This run uses the IHP SG13G2 PDK with a modified .lib file. The gates' delay, capacitance and power values were changed, so the results differ from those of the original IHP SG13G2. The other PDK files (.lef, .gds, wire RC) are unchanged.

$ cat config.mk
export PLATFORM = ihp-sg13g2
export DESIGN_NAME = serial_adder
export DESIGN_NICKNAME = d
export VERILOG_FILES = /design/src/rtl/serial_adder.sv
export SDC_FILE = /design/constraint.sdc
export NUM_CORES = 1
export LEC_CHECK = 0
export BUFFER_PORTS_ARGS = -buffer_cell sg13g2_buf_4
export CORE_UTILIZATION = 51
export CTS_BUF_LIST = sg13g2_buf_8
export CTS_CLUSTER_SIZE = 4
export DETAILED_ROUTE_END_ITERATION = 8
export GPL_ROUTABILITY_DRIVEN = 1
export LIB_FILES = /design/modified/sg13g2_stdcell_typ_1p20V_25C.lib
export PLACE_DENSITY = 0.79
export SETUP_SLACK_MARGIN = 0.5
export SLEW_MARGIN = 15
export SYNTH_ARGS = -nofsm -noshare
export SYNTH_HDL_FRONTEND = slang
export SYNTH_SLANG_ARGS = --single-unit
$ cat constraint.sdc
create_clock -name clk -period 1.5 [get_ports clk]
set_input_delay 0.15 -clock clk [delete_from_list [all_inputs] [get_ports clk]]
set_output_delay 0.15 -clock clk [all_outputs]
set_load 0.01 [all_outputs]
$ cat src/rtl/serial_adder.sv
`default_nettype none
// ============================================================================
// serial_adder : bit-serial ripple adder, LSB first, one bit per clock.
// Revision     : 1.0
// ============================================================================
module serial_adder #(
  parameter int WIDTH = 8
) (
  input  logic             clk,
  input  logic             rst_n,
  input  logic             start,
  input  logic [WIDTH-1:0] a,
  input  logic [WIDTH-1:0] b,
  input  logic             cin,
  output logic             busy,
  output logic             done,
  output logic [WIDTH-1:0] sum,
  output logic             cout
);

  localparam int CW = (WIDTH > 1) ? $clog2(WIDTH) : 1;

  typedef enum logic [1:0] {
    IDLE = 2'd0,
    RUN  = 2'd1,
    DONE = 2'd2
  } state_t;

  state_t           state;
  state_t           state_nxt;
  logic [WIDTH-1:0] a_sh;
  logic [WIDTH-1:0] b_sh;
  logic [WIDTH-1:0] res_sh;
  logic             carry;
  logic [CW-1:0]    cnt;
  logic             last;
  logic             s_bit;
  logic             c_bit;

  assign s_bit = a_sh[0] ^ b_sh[0] ^ carry;
  assign c_bit = (a_sh[0] & b_sh[0]) | (a_sh[0] & carry) | (b_sh[0] & carry);
  assign last  = (cnt == CW'(WIDTH - 1));

  assign busy = (state == RUN);
  assign done = (state == DONE);

  always_ff @(posedge clk or negedge rst_n) begin
    if (!rst_n) begin
      state <= IDLE;
    end else begin
      state <= state_nxt;
    end
  end

  always_comb begin
    state_nxt = state;
    case (state)
      IDLE:    if (start) state_nxt = RUN;
      RUN:     if (last)  state_nxt = DONE;
      DONE:    state_nxt = IDLE;
      default: state_nxt = IDLE;
    endcase
  end

  // Operands are captured once on acceptance, so later input changes are invisible.
  always_ff @(posedge clk or negedge rst_n) begin
    if (!rst_n) begin
      a_sh   <= '0;
      b_sh   <= '0;
      res_sh <= '0;
      carry  <= 1'b0;
      cnt    <= '0;
      sum    <= '0;
      cout   <= 1'b0;
    end else begin
      case (state)
        IDLE: begin
          if (start) begin
            a_sh   <= a;
            b_sh   <= b;
            carry  <= cin;
            res_sh <= '0;
            cnt    <= '0;
          end
        end
        RUN: begin
          a_sh   <= a_sh >> 1;
          b_sh   <= b_sh >> 1;
          carry  <= c_bit;
          res_sh <= {s_bit, res_sh[WIDTH-1:1]};
          cnt    <= cnt + CW'(1);
          if (last) begin
            sum  <= {s_bit, res_sh[WIDTH-1:1]};
            cout <= c_bit;
          end
        end
        default: ;
      endcase
    end
  end

endmodule
`default_nettype wire

$ cat ihp-sg13g2_excerpts/config.mk
# From ihp-sg13g2/config.mk (excerpt)
# The design's config.mk overrides what is set with ?=.
export DONT_USE_CELLS += \
sg13g2_lgcp_1 \
sg13g2_sighold \
sg13g2_slgcp_1 \
sg13g2_dfrbp_2
export IO_PLACER_V ?= Metal2
export IO_PLACER_H ?= Metal3
export MIN_ROUTING_LAYER    ?= Metal2
export MAX_ROUTING_LAYER    ?= Metal5
$ cat ihp-sg13g2_excerpts/tech.lef
# From ihp-sg13g2/lef/sg13g2_tech.lef (excerpt)
LAYER Metal1
  TYPE ROUTING ;
  DIRECTION HORIZONTAL ;
  PITCH 0.42 ;
  WIDTH 0.16 ;
END Metal1
LAYER Metal2
  TYPE ROUTING ;
  DIRECTION VERTICAL ;
  PITCH 0.48 ;
  WIDTH 0.20 ;
END Metal2
LAYER Metal3
  TYPE ROUTING ;
  DIRECTION HORIZONTAL ;
  PITCH 0.42 ;
  WIDTH 0.20 ;
END Metal3
LAYER Metal4
  TYPE ROUTING ;
  DIRECTION VERTICAL ;
  PITCH 0.48 ;
  WIDTH 0.20 ;
END Metal4
LAYER Metal5
  TYPE ROUTING ;
  DIRECTION HORIZONTAL ;
  PITCH 0.42 ;
  WIDTH 0.20 ;
END Metal5
# From ihp-sg13g2/lef/sg13g2_stdcell.lef (excerpt)
SITE CoreSite
  CLASS CORE ;
  SIZE 0.48 BY 3.78 ;
END CoreSite
$ cat ihp-sg13g2_excerpts/setRC.tcl
# From ihp-sg13g2/setRC.tcl (excerpt)
# kohm/um and pF/um, for estimates until the routed wires are extracted.
set_layer_rc -layer Metal2 -resistance 2.53519E-03 -capacitance 1.69121E-04
set_layer_rc -layer Metal3 -resistance 1.54329E-03 -capacitance 1.82832E-04
set_layer_rc -layer Metal4 -resistance 6.31424E-04 -capacitance 1.66454E-04
set_layer_rc -layer Metal5 -resistance 6.84051E-04 -capacitance 8.57431E-05
set_wire_rc -signal -resistance 2.07259E-03 -capacitance 1.73072E-04
set_wire_rc -clock -resistance 2.48603E-03 -capacitance 1.44812E-04
$ cat ihp-sg13g2_excerpts/modified/cells.lib
/* Modified .lib (not the original IHP SG13G2 values) */
/* An excerpt, not the whole library; the values are the modified ones that the flow read. It holds,
   for a selection of cell families, the type with the most instances after synthesis of run 1. Some
   cells of the worst setup path after layout of run 1 are included. Some of that path's arcs have
   their delay table, with only the index points near the path's slews and loads. Where several
   tables fit an arc's edges, the slowest sets its delay; tables that set no delay on this path are
   left out. The other tables are samples, cut to their first index points. Other cells, attributes
   and tables are omitted. */
/* /design/modified/sg13g2_stdcell_typ_1p20V_25C.lib (modified) */
library (sg13g2_stdcell_typ_1p20V_25C) {
  delay_model : table_lookup;
  capacitive_load_unit (1,pf);
  leakage_power_unit : "1pW";
  time_unit : "1ns";
  voltage_unit : "1V";
  nom_voltage : 1.2;
  power_lut_template (POWER_7x7ds1) {
    variable_1 : input_transition_time;
    variable_2 : total_output_net_capacitance;
  }
  lu_table_template (TIMING_DELAY_7x7ds1) {
    variable_1 : input_net_transition;
    variable_2 : total_output_net_capacitance;
  }
  power_lut_template (passive_POWER_7x1ds1) {
    variable_1 : input_transition_time;
  }
  cell (sg13g2_a22oi_1) {
    area : 10.8486;
    cell_leakage_power : 104.149;
    pin (Y) {
      direction : "output";
      function : "!((A1*A2)+(B1*B2))";
      timing () {
        related_pin : "A1";
        timing_sense : negative_unate;
        timing_type : combinational;
        cell_rise (TIMING_DELAY_7x7ds1) {
          index_1 ("0.0186, 0.0966, 0.174");
          index_2 ("0.001, 0.0234");
          values ( \
            "0.0546161, 0.187406", \
            "0.0828483, 0.221045", \
            "0.099637, 0.249045" \
          );
        }
      }
      internal_power () {
        related_pin : "B2";
        rise_power (POWER_7x7ds1) {
          index_1 ("0.0186, 0.0966");
          index_2 ("0.001, 0.0234, 0.039");
          values ( \
            "0.00194371, 0.00212725, 0.00211839", \
            "0.0017448, 0.00195741, 0.00200279" \
          );
        }
      }
    }
    pin (A1) {
      direction : "input";
      capacitance : 0.00403469;
    }
    pin (A2) {
      direction : "input";
      capacitance : 0.0040244;
    }
    pin (B1) {
      direction : "input";
      capacitance : 0.00394923;
    }
    pin (B2) {
      direction : "input";
      capacitance : 0.00392001;
    }
  }
  cell (sg13g2_buf_4) {
    area : 14.5152;
    cell_leakage_power : 172.051;
    pin (X) {
      direction : "output";
      function : "A";
      timing () {
        related_pin : "A";
        timing_sense : positive_unate;
        timing_type : combinational;
        cell_fall (TIMING_DELAY_7x7ds1) {
          index_1 ("0.174, 0.3294, 0.6408");
          index_2 ("0.001, 0.0936");
          values ( \
            "0.141958, 0.218676", \
            "0.181994, 0.264234", \
            "0.234896, 0.327776" \
          );
        }
      }
    }
    pin (A) {
      direction : "input";
      capacitance : 0.0044796;
    }
  }
  cell (sg13g2_dfrbpq_1) {
    area : 48.9888;
    cell_leakage_power : 301.204;
    pin (Q) {
      direction : "output";
      function : "IQ";
    }
    pin (CLK) {
      direction : "input";
      capacitance : 0.00296356;
      internal_power () {
        rise_power (passive_POWER_7x1ds1) {
          index_1 ("0.0186, 0.0966, 0.174");
          values ( \
            "0.00596527, 0.00575667, 0.00577093" \
          );
        }
      }
    }
    pin (D) {
      direction : "input";
      capacitance : 0.00151899;
    }
    pin (RESET_B) {
      direction : "input";
      capacitance : 0.00544273;
    }
    ff (IQ,IQN) {
      clear : "RESET_B'";
      clocked_on : "CLK";
      next_state : "D";
    }
  }
  cell (sg13g2_dfrbpq_2) {
    area : 50.8032;
    pin (Q) {
      direction : "output";
      function : "IQ";
      timing () {
        related_pin : "CLK";
        timing_sense : non_unate;
        timing_type : rising_edge;
        cell_rise (TIMING_DELAY_7x7ds1) {
          index_1 ("0.0186, 0.0966");
          index_2 ("0.001, 0.0468");
          values ( \
            "0.294763, 0.421071", \
            "0.360849, 0.487142" \
          );
        }
      }
    }
    pin (CLK) {
      direction : "input";
      capacitance : 0.00297359;
    }
    pin (D) {
      direction : "input";
      capacitance : 0.00152291;
    }
    pin (RESET_B) {
      direction : "input";
      capacitance : 0.00548987;
    }
    ff (IQ,IQN) {
      clear : "RESET_B'";
      clocked_on : "CLK";
      next_state : "D";
    }
  }
  cell (sg13g2_inv_1) {
    area : 5.4432;
    cell_leakage_power : 34.6518;
    pin (Y) {
      direction : "output";
      function : "!(A)";
    }
    pin (A) {
      direction : "input";
      capacitance : 0.00318287;
    }
  }
  cell (sg13g2_inv_2) {
    area : 7.2576;
    pin (Y) {
      direction : "output";
      function : "!(A)";
      timing () {
        related_pin : "A";
        timing_sense : negative_unate;
        timing_type : combinational;
        cell_rise (TIMING_DELAY_7x7ds1) {
          index_1 ("0.0186, 0.0966, 0.174");
          index_2 ("0.001, 0.0468");
          values ( \
            "0.0212793, 0.100319", \
            "0.0400596, 0.150792", \
            "0.0491785, 0.190525" \
          );
        }
      }
    }
    pin (A) {
      direction : "input";
      capacitance : 0.00629912;
    }
  }
  cell (sg13g2_mux2_1) {
    area : 18.144;
    cell_leakage_power : 145.34;
    pin (X) {
      direction : "output";
      function : "(!S*A0)+(S*A1)";
      timing () {
        related_pin : "S";
        timing_sense : negative_unate;
        timing_type : combinational;
        when : "(A0 * !A1)";
        cell_rise (TIMING_DELAY_7x7ds1) {
          index_1 ("0.0186, 0.0966, 0.174");
          index_2 ("0.001, 0.0234");
          values ( \
            "0.202234, 0.323407", \
            "0.26051, 0.381866", \
            "0.296753, 0.418063" \
          );
        }
      }
      internal_power () {
        related_pin : "S";
        rise_power (POWER_7x7ds1) {
          index_1 ("0.0186, 0.0966");
          index_2 ("0.001, 0.0234, 0.039");
          values ( \
            "0.00726142, 0.0075659, 0.0075879", \
            "0.00718834, 0.00747738, 0.0075241" \
          );
        }
      }
    }
    pin (A0) {
      direction : "input";
      capacitance : 0.00336447;
    }
    pin (A1) {
      direction : "input";
      capacitance : 0.00349038;
    }
    pin (S) {
      direction : "input";
      capacitance : 0.00611088;
    }
  }
  cell (sg13g2_nand2_1) {
    area : 7.2576;
    cell_leakage_power : 28.436;
    pin (Y) {
      direction : "output";
      function : "!(A*B)";
    }
    pin (A) {
      direction : "input";
      capacitance : 0.00285707;
    }
    pin (B) {
      direction : "input";
      capacitance : 0.00294834;
    }
  }
  cell (sg13g2_nand2b_1) {
    area : 9.072;
    pin (Y) {
      direction : "output";
      function : "!(!A_N*B)";
      timing () {
        related_pin : "B";
        timing_sense : negative_unate;
        timing_type : combinational;
        cell_fall (TIMING_DELAY_7x7ds1) {
          index_1 ("0.0186, 0.0966, 0.174");
          index_2 ("0.001, 0.0234, 0.039");
          values ( \
            "0.042398, 0.148407, 0.220037", \
            "0.0685094, 0.188122, 0.260789", \
            "0.084477, 0.222691, 0.298978" \
          );
        }
      }
    }
    pin (A_N) {
      direction : "input";
      capacitance : 0.00221976;
    }
    pin (B) {
      direction : "input";
      capacitance : 0.00299512;
    }
  }
  cell (sg13g2_nand4_1) {
    area : 10.8864;
    pin (Y) {
      direction : "output";
      function : "!(A*B*C*D)";
      timing () {
        related_pin : "A";
        timing_sense : negative_unate;
        timing_type : combinational;
        cell_fall (TIMING_DELAY_7x7ds1) {
          index_1 ("0.0186, 0.0966");
          index_2 ("0.001, 0.0234");
          values ( \
            "0.0639993, 0.264555", \
            "0.0932779, 0.301841" \
          );
        }
      }
    }
    pin (A) {
      direction : "input";
      capacitance : 0.00284232;
    }
    pin (B) {
      direction : "input";
      capacitance : 0.00298024;
    }
    pin (C) {
      direction : "input";
      capacitance : 0.00299878;
    }
    pin (D) {
      direction : "input";
      capacitance : 0.00296935;
    }
  }
  cell (sg13g2_nor2_1) {
    area : 7.2576;
    cell_leakage_power : 61.3634;
    pin (Y) {
      direction : "output";
      function : "!(A+B)";
      timing () {
        related_pin : "A";
        timing_sense : negative_unate;
        timing_type : combinational;
        cell_rise (TIMING_DELAY_7x7ds1) {
          index_1 ("0.0186, 0.0966");
          index_2 ("0.001, 0.0234");
          values ( \
            "0.0398505, 0.164271", \
            "0.0623301, 0.193838" \
          );
        }
      }
    }
    pin (A) {
      direction : "input";
      capacitance : 0.00264539;
    }
    pin (B) {
      direction : "input";
      capacitance : 0.00253958;
    }
  }
  cell (sg13g2_o21ai_1) {
    area : 9.072;
    cell_leakage_power : 68.3856;
    pin (Y) {
      direction : "output";
      function : "!((A1+A2)*B1)";
      timing () {
        related_pin : "A1";
        timing_sense : negative_unate;
        timing_type : combinational;
        cell_rise (TIMING_DELAY_7x7ds1) {
          index_1 ("0.0186, 0.0966, 0.174");
          index_2 ("0.001, 0.0234");
          values ( \
            "0.0942465, 0.315314", \
            "0.134441, 0.361005", \
            "0.160576, 0.400109" \
          );
        }
      }
    }
    pin (A1) {
      direction : "input";
      capacitance : 0.003911;
    }
    pin (A2) {
      direction : "input";
      capacitance : 0.0038751;
    }
    pin (B1) {
      direction : "input";
      capacitance : 0.00372317;
    }
  }
  cell (sg13g2_xnor2_1) {
    area : 14.5152;
    cell_leakage_power : 105.174;
    pin (Y) {
      direction : "output";
      function : "!(A^B)";
      timing () {
        related_pin : "A";
        timing_sense : non_unate;
        timing_type : combinational;
        cell_rise (TIMING_DELAY_7x7ds1) {
          index_1 ("0.0186, 0.0966");
          index_2 ("0.001, 0.0234, 0.039");
          values ( \
            "0.0908415, 0.311313, 0.461499", \
            "0.136836, 0.365034, 0.515828" \
          );
        }
      }
    }
    pin (A) {
      direction : "input";
      capacitance : 0.00539692;
    }
    pin (B) {
      direction : "input";
      capacitance : 0.00488478;
    }
  }
}
(results with the modified .lib)
* Word level (Yosys, flattened, before mapping) *
Cells that the tools add are included.

storage, ports and cells
  output and inout bits = 11
  word-level logic and storage cells = 39
  flip-flop bits (word level) = 39

operators by class
  bitwise gates (word level) = 7
  muxes and demuxes = 13
  reductions and logical operators = 5
  equality and inequality tests = 5
  $add $sub $neg = 1

operators with widths
  operator                                                               number
  8-bit case mux with 2 select lines                                     3
  8-bit 2-to-1 mux                                                       3
  3-bit case mux with 2 select lines                                     1
  2-bit AND reduction                                                    3
  2-bit 2-to-1 mux                                                       2
  2-bit case mux with 2 select lines                                     1
  3-bit by 1-bit adder with 3-bit output, second input constant          1
  1-bit AND                                                              3
  3-bit equality test, second input constant                             1
  3-bit 2-to-1 mux                                                       1
  2-bit by 1-bit equality test with 1-bit output, second input constant  1
  2-bit equality test, second input constant                             1
  2-bit zero test                                                        1
  2-bit by 1-bit != test with 1-bit output, second input constant        1
  2-bit != test, second input constant                                   1
  1-bit OR                                                               2
  1-bit case mux with 2 select lines                                     1
  2-bit nonzero test                                                     1
  1-bit XOR                                                              2
  1-bit 2-to-1 mux                                                       1

* Logic depth before layout (Yosys ltp) *
Gate-level depths: netlist of run 1.

  depth after elaboration = 4
  mapped depth = 7
  gate-level depth less buffers = 5

* Worst setup path after synthesis of run 1 *
Ideal clock, no wire load.

  path type = register to register
  start = reg state[1]
  end = reg a_sh[0]
  stages on the path, launching flop included = 6
  arrival = 1286 ps
  data required time = 1269 ps
  path slack = -17 ps
  buffers on the path = 2
  library setup time = 231 ps
  path through = dfrbpq_1 > nand2b_1 > buf_4 > buf_4 > mux2_1 > mux2_1

between the ends
  word-level cells in the longest chain between the ends = 3

ends and longest elaborated chain
  element                                                                            RTL line  source
  from (decl)                                                                        29        state_t state;
  from (signal assigned)                                                             51        state <= state_nxt;
  2-bit by 1-bit equality test with 1-bit output or 2-bit zero test (tied branches)  76        case (state)
  2-bit nonzero test (no line) or 2-bit != test (tied branches)                      --
  2-bit AND reduction (no line)                                                      --
  to (signal assigned)                                                               87        a_sh <= a_sh >> 1;
  to (decl)                                                                          31        logic [WIDTH-1:0] a_sh;

Parallel ways exist; a longest one is shown, timed or not.
A chain may end at the register's enable or synchronous reset.

* Worst setup path after layout of run 1 *
  start = reg state[0]
  end = reg sum[1]

between the ends
  word-level cells in the longest chain between the ends = 2

ends and longest elaborated chain
  element                                         RTL line  source
  2-bit by 1-bit equality test with 1-bit output  76
  2-bit AND reduction (no line)                   --
  to (signal assigned)                            93        sum <= {s_bit, res_sh[WIDTH-1:1]};
  to (decl)                                       17        output logic [WIDTH-1:0] sum,

Every way passes these cells.

* The excerpt's cells in the synthesized netlist of run 1 *
cells by type
  library cell                  number  area of all instances (um^2)
  dfrbpq_1                      38      1861.6
  mux2_1                        36      653.2
  inv_1                         12      65.3
  a22oi_1                       10      108.5
  o21ai_1                       9       81.6
  nand2_1                       4       29.0
  buf_4                         3       43.5
  nand2b_1                      3       27.2
  xnor2_1                       2       29.0
  nand4_1                       2       21.8
  nor2_1                        2       14.5
  inv_2                         1       7.3
  types not in the excerpt (8)  10      96.2
  total                         132     3038.7

* Slew, load and delay along the final worst setup path of run 1 *
Loads are pin plus wire capacitance. Wire resistance can move a delay away from a plain table lookup.

launch
  path type = register to register
  launch clock arrival = 0.2108 ns

arcs
  library cell  arc       transitions   input wire delay (ns)  input transition (ns)  load (pF)  cell delay (ns)  output arrival (ns)
  dfrbpq_2      CLK -> Q  rise -> rise  0.0000                 0.0337                 0.0199     0.3597           0.5705
  nand2b_1      B -> Y    rise -> fall  0.0002                 0.0928                 0.0117     0.1239           0.6946
  buf_1         A -> X    fall -> fall  0.0002                 0.0944                 0.0089     0.1192           0.8140
  inv_2         A -> Y    fall -> rise  0.0001                 0.0436                 0.0144     0.0532           0.8673
  nand4_1       A -> Y    rise -> fall  0.0002                 0.0468                 0.0138     0.1906           1.0581
  buf_4         A -> X    fall -> fall  0.0003                 0.2141                 0.0574     0.1993           1.2578
  mux2_1        S -> X    fall -> rise  0.0007                 0.0714                 0.0034     0.2549           1.5134

at the end point
  arrival = 1.5134 ns
  data required time = 1.4862 ns
  path slack = -0.0273 ns

(results with the modified .lib)
==> qor.json, run 1 <==
{
  "final_min_period_over_clock_period": {"value": 101.8, "unit": "%"},
  "power.share.clock": {"value": 19.6, "unit": "%"},
  "vdd.ir_drop.worst": {"value": 2698, "unit": "uV"},
  "grt.metal2_usage": {"value": 17.15, "unit": "%"},
  "grt_most_used_layer": {"value": "Metal2"},
  "grt_setup_unrepaired": {"value": "true"},
  "slowest_delay": {"value": 0.36, "unit": "ns"},
  "power.switching": {"value": 1.165, "unit": "mW"},
  "yosys-top-cells-count": {"value": "38 x sg13g2_dfrbpq_1, 36 x sg13g2_mux2_1, 12 x sg13g2_inv_1, 10 x sg13g2_a22oi_1, 9 x sg13g2_o21ai_1"},
  "number_of_max_fanout_violations_in_the_final_report": {"value": 0},
  "worstMarginPinSlew": {"value": 0.2650, "unit": "ns"},
  "synthesis.area": {"value": 3039, "unit": "sq um"},
  "detailed_place_hpwl": {"value": 3741, "unit": "um"},
  "internal_power": {"value": 2.232, "unit": "mW"},
  "well_tap_count": {"value": 0},
  "weighted_congestion_reported_at_the_end_of_routability_driven_placement": {"value": 0.5060},
  "globalRouteOverflowTotal": {"value": 0},
  "clkTransAtPathRegs": {"value": 0.03, "unit": "ns"},
  "run_status": {"value": "finished, violations left"},
  "global_route_metal3_utilization": {"value": 9.428, "unit": "%"},
  "cp.buffers_inverters": {"value": 3},
  "post_layout_power": {"value": 3.397, "unit": "mW"},
  "synth_top_cell_area_share": {"value": 61.26, "unit": "%"},
  "p_leak": {"value": 92.18, "unit": "nW"},
  "max_freq": {"value": 654.8, "unit": "MHz"},
  "grt_pass1_wl": {"value": 8582, "unit": "um"},
  "num_io_pins": {"value": 31},
  "die-width": {"value": 112.2, "unit": "um"},
  "route.antenna.remaining_nets": {"value": 0},
  "clock-root-buffer": {"value": "sg13g2_buf_8"},
  "endpoint_kind": {"value": "flip-flop"},
  "comb_power_share": {"value": 43.1, "unit": "%"},
  "drt_first_iter_violations": {"value": 90},
  "via_count_of_the_first_global_routing_pass": {"value": 1291},
  "gr-usage-metal4": {"value": 0.2312, "unit": "%"},
  "design.core.area": {"value": 5806, "unit": "sq um"},
  "p_sw_share": {"value": 34.30, "unit": "%"},
  "fp.dieArea": {"value": 12590, "unit": "sq um"},
  "number_of_antenna_violations_at_the_first_check_in_global_routing": {"value": 0},
  "failed_checks": {"value": "setup timing"},
  "post-route-drc-count": {"value": 0},
  "die_y": {"value": 112.2, "unit": "um"},
  "clkSinkCount": {"value": 38},
  "insertedDiodeCount": {"value": 0},
  "pre_cts_ws": {"value": 0.001056, "unit": "ns"},
  "synth.yosys.warnings": {"value": 1},
  "area.growth.synth_to_final": {"value": 38.45, "unit": "%"},
  "setup_viol": {"value": 9},
  "postRouteWirelength": {"value": 5815, "unit": "um"},
  "synth_seq_cells": {"value": 38},
  "cts-hold-fix-buffers": {"value": 0},
  "synth.yosys.seq_area_share": {"value": 61.26, "unit": "%"},
  "critical-path-slowest-cell": {"value": "sg13g2_dfrbpq_2"},
  "final.fill_count": {"value": 232},
  "tritoncts.num_buffers": {"value": 9},
  "fin_skew": {"value": 0.004713, "unit": "ns"},
  "path_cells": {"value": "nand2b_1 -> buf_1 -> inv_2 -> nand4_1 -> buf_4 -> mux2_1"},
  "syn-num-nets": {"value": 152},
  "clock_path_buffers": {"value": 2},
  "min-delay-path-class": {"value": "in -> reg"},
  "tritoncts": {"value": "built"},
  "synth.area.top_cells": {"value": "sg13g2_dfrbpq_1 61%, sg13g2_mux2_1 21%, sg13g2_a22oi_1 3.6%"},
  "finalCoreUtilization": {"value": 72.47, "unit": "%"},
  "finalSetupTns": {"value": -0.1318, "unit": "ns"},
  "startpoint_type_of_the_worst_setup_path": {"value": "flip-flop"},
  "cp.required": {"value": 1.49, "unit": "ns"},
  "final_max_slew_viol_count": {"value": 0},
  "synthesis.instances": {"value": 132},
  "post_route_cells_drive_above_1_share": {"value": 29.72, "unit": "%"},
  "finalInstanceArea": {"value": 4208, "unit": "sq um"},
  "initial_core_util": {"value": 52.34, "unit": "%"},
  "crit_arrival": {"value": 1.51, "unit": "ns"},
  "place.port_buffers": {"value": 30},
  "worst_path_dominant_cell_family": {"value": "buffers and inverters"},
  "clk-insertion-delay-late": {"value": 0.21, "unit": "ns"},
  "synth_most_common_cell": {"value": "sg13g2_dfrbpq_1"},
  "placed_area": {"value": 3605, "unit": "sq um"},
  "final_net_count": {"value": 227},
  "final_hold_viol_count": {"value": 0},
  "postSynth.topFlopCell": {"value": "sg13g2_dfrbpq_1"},
  "synthDistinctLibCells": {"value": 20},
  "max-slew-margin-rel": {"value": 89.43, "unit": "%"},
  "grt_overall_usage": {"value": 6.452, "unit": "%"},
  "dr_total_vias": {"value": 1263},
  "avgSynthCellArea": {"value": 23.02, "unit": "sq um"},
  "cts_max_level": {"value": 3},
  "rows": {"value": 20},
  "timing.setup.critical_path_class": {"value": "reg -> reg"},
  "vias_per_cell": {"value": 5.958},
  "drt-pass1-iter-count": {"value": 4},
  "power_density": {"value": 807.5, "unit": "nW/um^2"},
  "detail_route.wl_per_cell": {"value": 27.43, "unit": "um"},
  "crit_path_max_fanout": {"value": 8},
  "largest_net_degree_at_the_start_of_global_routing": {"value": 9},
  "min_period": {"value": 1.527, "unit": "ns"},
  "drv.max_cap_violation_count": {"value": 0},
  "power.share.sequential": {"value": 37.3, "unit": "%"},
  "final_critical_path_setup_slack": {"value": -0.02726, "unit": "ns"},
  "synth_area_leader": {"value": "sg13g2_dfrbpq_1"}
}
tightest hold or removal path, delay by kind of cell:
kind                   cells  cell delay (ns)
AO/OA/AOI/OAI              1             0.06
buffers and inverters      1             0.07
AND/OR/NAND/NOR            1             0.04
power groups by stage:
| stage | Clock [mW] | Combinational, mW | Sequential, mW |
|---|---|---|---|
| after floorplan | 0 | 0.762 | 1.26 |
| after CTS | 0.678 | 1.33 | 1.26 |
| after detailed placement | 0 | 1.11 | 1.28 |
| after global routing | 0.720 | 1.60 | 1.30 |
| after global placement | 0 | 1.06 | 1.26 |
| final | 0.666 | 1.46 | 1.27 |
cells in the final DEF, fill, tap and decap left out:
| master | netlist | layout |
|---|---|---|
| sg13g2_nor2_2 | 0 | 2 |
| sg13g2_xnor2_1 | 2 | 2 |
| sg13g2_nor3_1 | 1 | 1 |
| sg13g2_a21o_1 | 1 | 1 |
| sg13g2_a21oi_1 | 1 | 1 |
| sg13g2_inv_2 | 1 | 2 |
| sg13g2_nand2_2 | 0 | 1 |
| sg13g2_buf_2 | 2 | 3 |
| sg13g2_buf_4 | 3 | 32 |
| sg13g2_buf_1 | 2 | 25 |
| sg13g2_buf_16 | 0 | 2 |
| sg13g2_dfrbpq_2 | 0 | 3 |
| sg13g2_o21ai_1 | 9 | 9 |
| sg13g2_nand3_1 | 1 | 1 |
| sg13g2_nand2_1 | 4 | 3 |
| sg13g2_mux2_1 | 36 | 36 |
| sg13g2_nor2b_1 | 1 | 1 |
| sg13g2_a221oi_1 | 1 | 1 |
| sg13g2_inv_1 | 12 | 18 |
| sg13g2_buf_8 | 0 | 18 |
| sg13g2_dfrbpq_1 | 38 | 35 |
| sg13g2_a22oi_1 | 10 | 10 |
| sg13g2_nand2b_1 | 3 | 3 |
| sg13g2_nand4_1 | 2 | 2 |
state kept, by name (all words and copies together) (netlist names):
| signal | cells |
|---|---|
| a_sh | 8 |
| cnt | 3 |
| carry | 1 |
| res_sh | 7 |
| cout | 1 |
| b_sh | 8 |
| sum | 8 |
| state | 2 |
cell type report:
class                   instances  area, sq um  share of cell area, %
multi-input cells              74         1040                  24.71
flip-flops and latches         38         1867                  44.37
clock buffers                   9        212.3                  5.045
repair buffers                 71        976.1                  23.20
inverters                      13        74.39                  1.768
clock inverters                 7        38.10                 0.9056
final timing paths:
path | start | end | slack [ns] | cells after the start
setup / recovery | state[0] | sum[1] | -0.03 | 6
min in group asynchronous | rst_n | res_sh[7] | 0.25 | 1
hold reg to reg | res_sh[1] | res_sh[1] | 0.50 | 2
max in group asynchronous | rst_n | a_sh[2] | 0.85 | 2
setup reg to reg | state[0] | sum[1] | -0.03 | 6
hold / removal | cin | carry | 0.23 | 3
stage by stage:
step | hold WS [ns] | cells
2_1_floorplan | 0.3207 | 132
3_3_place_gp | 0.4370 | 177
3_5_place_dp | 0.4307 | 177
4_1_cts | 0.2081 | 208
5_1_grt | 0.2233 | 212
6_report | 0.2257 | 212
repair_timing:
action,CTS,global route
gates resized for setup,21,8
endpoints found under the hold margin,0,0
setup buffers,15,4
endpoints found under the setup margin,40,40
pin swaps,4,3
routing by layer:
| layer | routed length, um | part of all wire, % | vias up |
|---|---|---|---|
| Metal1 | - | - | 656 |
| Metal2 | 3333 | 57 | 576 |
| Metal3 | 2323 | 40 | 31 |
| Metal4 | 158 | 2.7 | 0 |
| Metal5 | 0 | 0 | - |
logic make-up after synthesis:
kind of cell	after synthesis	synth area share, %
compound gates	22	7.451
xor+xnor	2	0.9553
buf+inv	20	4.896
flops	38	61.26
mux	36	21.50
simple gates	14	3.941
(Power assumes the default switching activity.)
==> run 2: changes to the inputs <==
BUFFER_PORTS_ARGS = -buffer_cell sg13g2_buf_2   (was -buffer_cell sg13g2_buf_4)
CAP_MARGIN = 20   (was not set)
SETUP_SLACK_MARGIN = 0.1   (was 0.5)
(results with the modified .lib)
==> run 2 against run 1 <==
The run now ends clean. Die area stayed put. Clock power shrank 1%. Sequential power about the same. Global-route usage is 0.36 points lower. Critical endpoint unchanged. Largest cell class unchanged. Highest routed layer unchanged.
==> qor.json, run 2 (synthesis gave the netlist of run 1 again) <==
{
  "grt_pass1_wl": {"value": 8301, "unit": "um", "change": "was 8582 um"},
  "final_max_slew_viol_count": {"value": 0, "change": "unchanged"},
  "via_count_of_the_first_global_routing_pass": {"value": 1257, "change": "was 1291"},
  "dr_total_vias": {"value": 1158, "change": "was 1263"},
  "weighted_congestion_reported_at_the_end_of_routability_driven_placement": {"value": 0.5283, "change": "was 0.5060"},
  "drt_first_iter_violations": {"value": 70, "change": "was 90"},
  "drv.max_cap_violation_count": {"value": 0, "change": "unchanged"},
  "tritoncts": {"value": "built", "change": "unchanged"},
  "finalCoreUtilization": {"value": 66.00, "unit": "%", "change": "was 72.47%"},
  "p_leak": {"value": 102.1, "unit": "nW", "change": "was 92.18 nW"},
  "crit_arrival": {"value": 1.46, "unit": "ns", "change": "was 1.51 ns"},
  "tritoncts.num_buffers": {"value": 9, "change": "unchanged"},
  "post-route-drc-count": {"value": 0, "change": "unchanged"},
  "design.core.area": {"value": 5806, "unit": "sq um", "change": "unchanged"},
  "clock-root-buffer": {"value": "sg13g2_buf_8", "change": "unchanged"},
  "final.fill_count": {"value": 285, "change": "was 232"},
  "grt_overall_usage": {"value": 6.094, "unit": "%", "change": "was 6.452%"},
  "placed_area": {"value": 3418, "unit": "sq um", "change": "was 3605 sq um"},
  "die_y": {"value": 112.2, "unit": "um", "change": "unchanged"},
  "insertedDiodeCount": {"value": 0, "change": "unchanged"},
  "setup_viol": {"value": 0, "change": "was 9"},
  "placed_cells_incl_taps": {"value": 179, "change": "was 177"},
  "area.growth.synth_to_final": {"value": 26.09, "unit": "%", "change": "was 38.45%"},
  "cp.required": {"value": 1.48, "unit": "ns", "change": "was 1.49 ns"},
  "cts_max_level": {"value": 3, "change": "unchanged"},
  "largest_net_degree_at_the_start_of_global_routing": {"value": 9, "change": "unchanged"},
  "power_density": {"value": 814.4, "unit": "nW/um^2", "change": "was 807.5 nW/um^2"},
  "num_io_pins": {"value": 31, "change": "unchanged"},
  "drt-pass1-iter-count": {"value": 4, "change": "unchanged"},
  "detailroute.wirelength.metal4": {"value": 58, "unit": "um", "change": "was 158 um"},
  "clkTransAtPathRegs": {"value": 0.03, "unit": "ns", "change": "about the same"},
  "top_regs": {"value": "a_sh x8, b_sh x8, sum x8", "change": "unchanged"},
  "final_hold_viol_count": {"value": 0, "change": "unchanged"},
  "finalInstanceArea": {"value": 3832, "unit": "sq um", "change": "was 4208 sq um"},
  "clkSinkCount": {"value": 38, "change": "unchanged"},
  "mostFrequentLayoutCells": {"value": "36 x sg13g2_mux2_1, 36 x sg13g2_dfrbpq_1, 34 x sg13g2_buf_2, 19 x sg13g2_inv_1, 16 x sg13g2_buf_8", "change": "was 36 x sg13g2_mux2_1, 35 x sg13g2_dfrbpq_1, 32 x sg13g2_buf_4, 25 x sg13g2_buf_1"},
  "well_tap_count": {"value": 0, "change": "unchanged"},
  "endpoint_kind": {"value": "flip-flop", "change": "unchanged"},
  "fin_skew": {"value": 0.002890, "unit": "ns", "change": "was 0.004713 ns"},
  "min-delay-path-class": {"value": "in -> reg", "change": "unchanged"},
  "grt_setup_unrepaired": {"value": "true", "change": "unchanged"},
  "clk-insertion-delay-late": {"value": 0.21, "unit": "ns", "change": "about the same"},
  "globalRouteOverflowTotal": {"value": 0, "change": "unchanged"},
  "number_of_max_fanout_violations_in_the_final_report": {"value": 0, "change": "unchanged"},
  "final_net_count": {"value": 214, "change": "was 227"},
  "post_layout_power": {"value": 3.121, "unit": "mW", "change": "was 3.397 mW"},
  "max-slew-margin-rel": {"value": 89.31, "unit": "%", "change": "was 89.43%"},
  "crit_path_max_fanout": {"value": 8, "change": "unchanged"},
  "detail_route.wl_per_cell": {"value": 25.51, "unit": "um", "change": "was 27.43 um"},
  "timing.setup.critical_path_class": {"value": "reg -> reg", "change": "unchanged"},
  "rows": {"value": 20, "change": "unchanged"},
  "vias_per_cell": {"value": 5.819, "change": "was 5.958"},
  "number_of_antenna_violations_at_the_first_check_in_global_routing": {"value": 0, "change": "unchanged"},
  "place.port_buffers": {"value": 30, "change": "unchanged"},
  "final_min_period_over_clock_period": {"value": 98.39, "unit": "%", "change": "was 101.8%"},
  "die-width": {"value": 112.2, "unit": "um", "change": "unchanged"},
  "max_freq": {"value": 677.6, "unit": "MHz", "change": "was 654.8 MHz"},
  "fp.dieArea": {"value": 12590, "unit": "sq um", "change": "unchanged"},
  "worstMarginPinSlew": {"value": 0.2682, "unit": "ns", "change": "was 0.2650 ns"},
  "cts-hold-fix-buffers": {"value": 0, "change": "unchanged"},
  "min_period": {"value": 1.476, "unit": "ns", "change": "was 1.527 ns"},
  "detailed_place_hpwl": {"value": 3825, "unit": "um", "change": "was 3741 um"},
  "clock_path_buffers": {"value": 2, "change": "unchanged"},
  "startpoint_type_of_the_worst_setup_path": {"value": "flip-flop", "change": "unchanged"},
  "post_route_cells_drive_above_1_share": {"value": 27.64, "unit": "%", "change": "was 29.72%"},
  "initial_core_util": {"value": 52.34, "unit": "%", "change": "unchanged"},
  "vdd.ir_drop.worst": {"value": 5428, "unit": "uV", "change": "was 2698 uV"},
  "postRouteWirelength": {"value": 5076, "unit": "um", "change": "was 5815 um"},
  "route.antenna.remaining_nets": {"value": 0, "change": "unchanged"},
  "fin_cells": {"value": 199, "change": "was 212"},
  "run_status": {"value": "finished, final reports clean", "change": "was finished, violations left"},
  "metal3WireLength": {"value": 2109, "unit": "um", "change": "was 2323 um"},
  "metal2Wirelength": {"value": 2908, "unit": "um", "change": "was 3333 um"}
}
-- run 2: changes by cell type in the layout (fill, tap and decap cells not counted), moves of 2 or more --
cell and delta:
sg13g2_buf_1 -10, sg13g2_buf_16 -2, sg13g2_buf_2 +31, sg13g2_buf_4 -30, sg13g2_buf_8 -2, sg13g2_inv_2 -2, sg13g2_nor2_1 +2, sg13g2_nor2_2 -2
-- run 2: through the flow --
stage	setup WS, ns	TNS, ns	hold WS, ns
2_1_floorplan	0.04797	0	0.3207
3_3_place_gp	0.02634	0	0.4126
3_5_place_dp	-0.04638	-0.2865	0.4381
4_1_cts	0.05232	0	0.1962
5_1_grt	-0.02983	-0.1071	0.2114
6_report	0.02409	0	0.2039
-- run 2: worst paths after layout --
path	from	to	slack, ns	depth (start not counted)
max in group asynchronous	rst_n	res_sh[3]	0.79	2
min in group asynchronous	rst_n	b_sh[6]	0.31	1
worst max register to register	state[0]	sum[1]	0.02	6
worst min register to register	cout	cout	0.49	2
worst max-delay path	state[0]	sum[1]	0.02	6
worst min-delay path	cin	carry	0.20	3
-- run 2: report_power, final --
group	total (mW)	switching [mW]	internal, mW
Sequential	1.27	0.190	1.08
Clock	0.659	0.294	0.364
Combinational	1.20	0.564	0.632
Total	3.12	1.05	2.07
-- run 2: worst max-delay path: stages (launching register included) --
cell and delay (ns):
sg13g2_dfrbpq_2 0.38, sg13g2_nand2b_1 0.13, sg13g2_buf_8 0.13, sg13g2_inv_4 0.03, sg13g2_nand4_1 0.13, sg13g2_buf_4 0.19, sg13g2_mux2_1 0.26
-- run 2: routing by layer --
layer / up-vias / part of all wire, % / global-route usage [%]
Metal5: - / 0 / 0
Metal4: 0 / 1.1 / 0
Metal3: 15 / 42 / 8.790
Metal2: 517 / 57 / 16.57
Metal1: 626 / - / -
-- run 2: final cells by class --
cell class,count,area (sq um),share of cell area [%]
flip-flops and latches,38,1865,48.67
repair buffers,58,611.5,15.96
clock buffers,9,212.3,5.540
clock inverters,7,38.10,0.9943
multi-input cells,74,1029,26.85
inverters,13,76.20,1.989
-- run 2: what timing repair did --
| action | in CTS | in global routing |
|---|---|---|
| endpoints found under the setup margin | 34 | 34 |
| gates cloned | 0 | 0 |
| pin swaps | 2 | 1 |
| resized for setup | 13 | 9 |
| setup buffers | 4 | 0 |
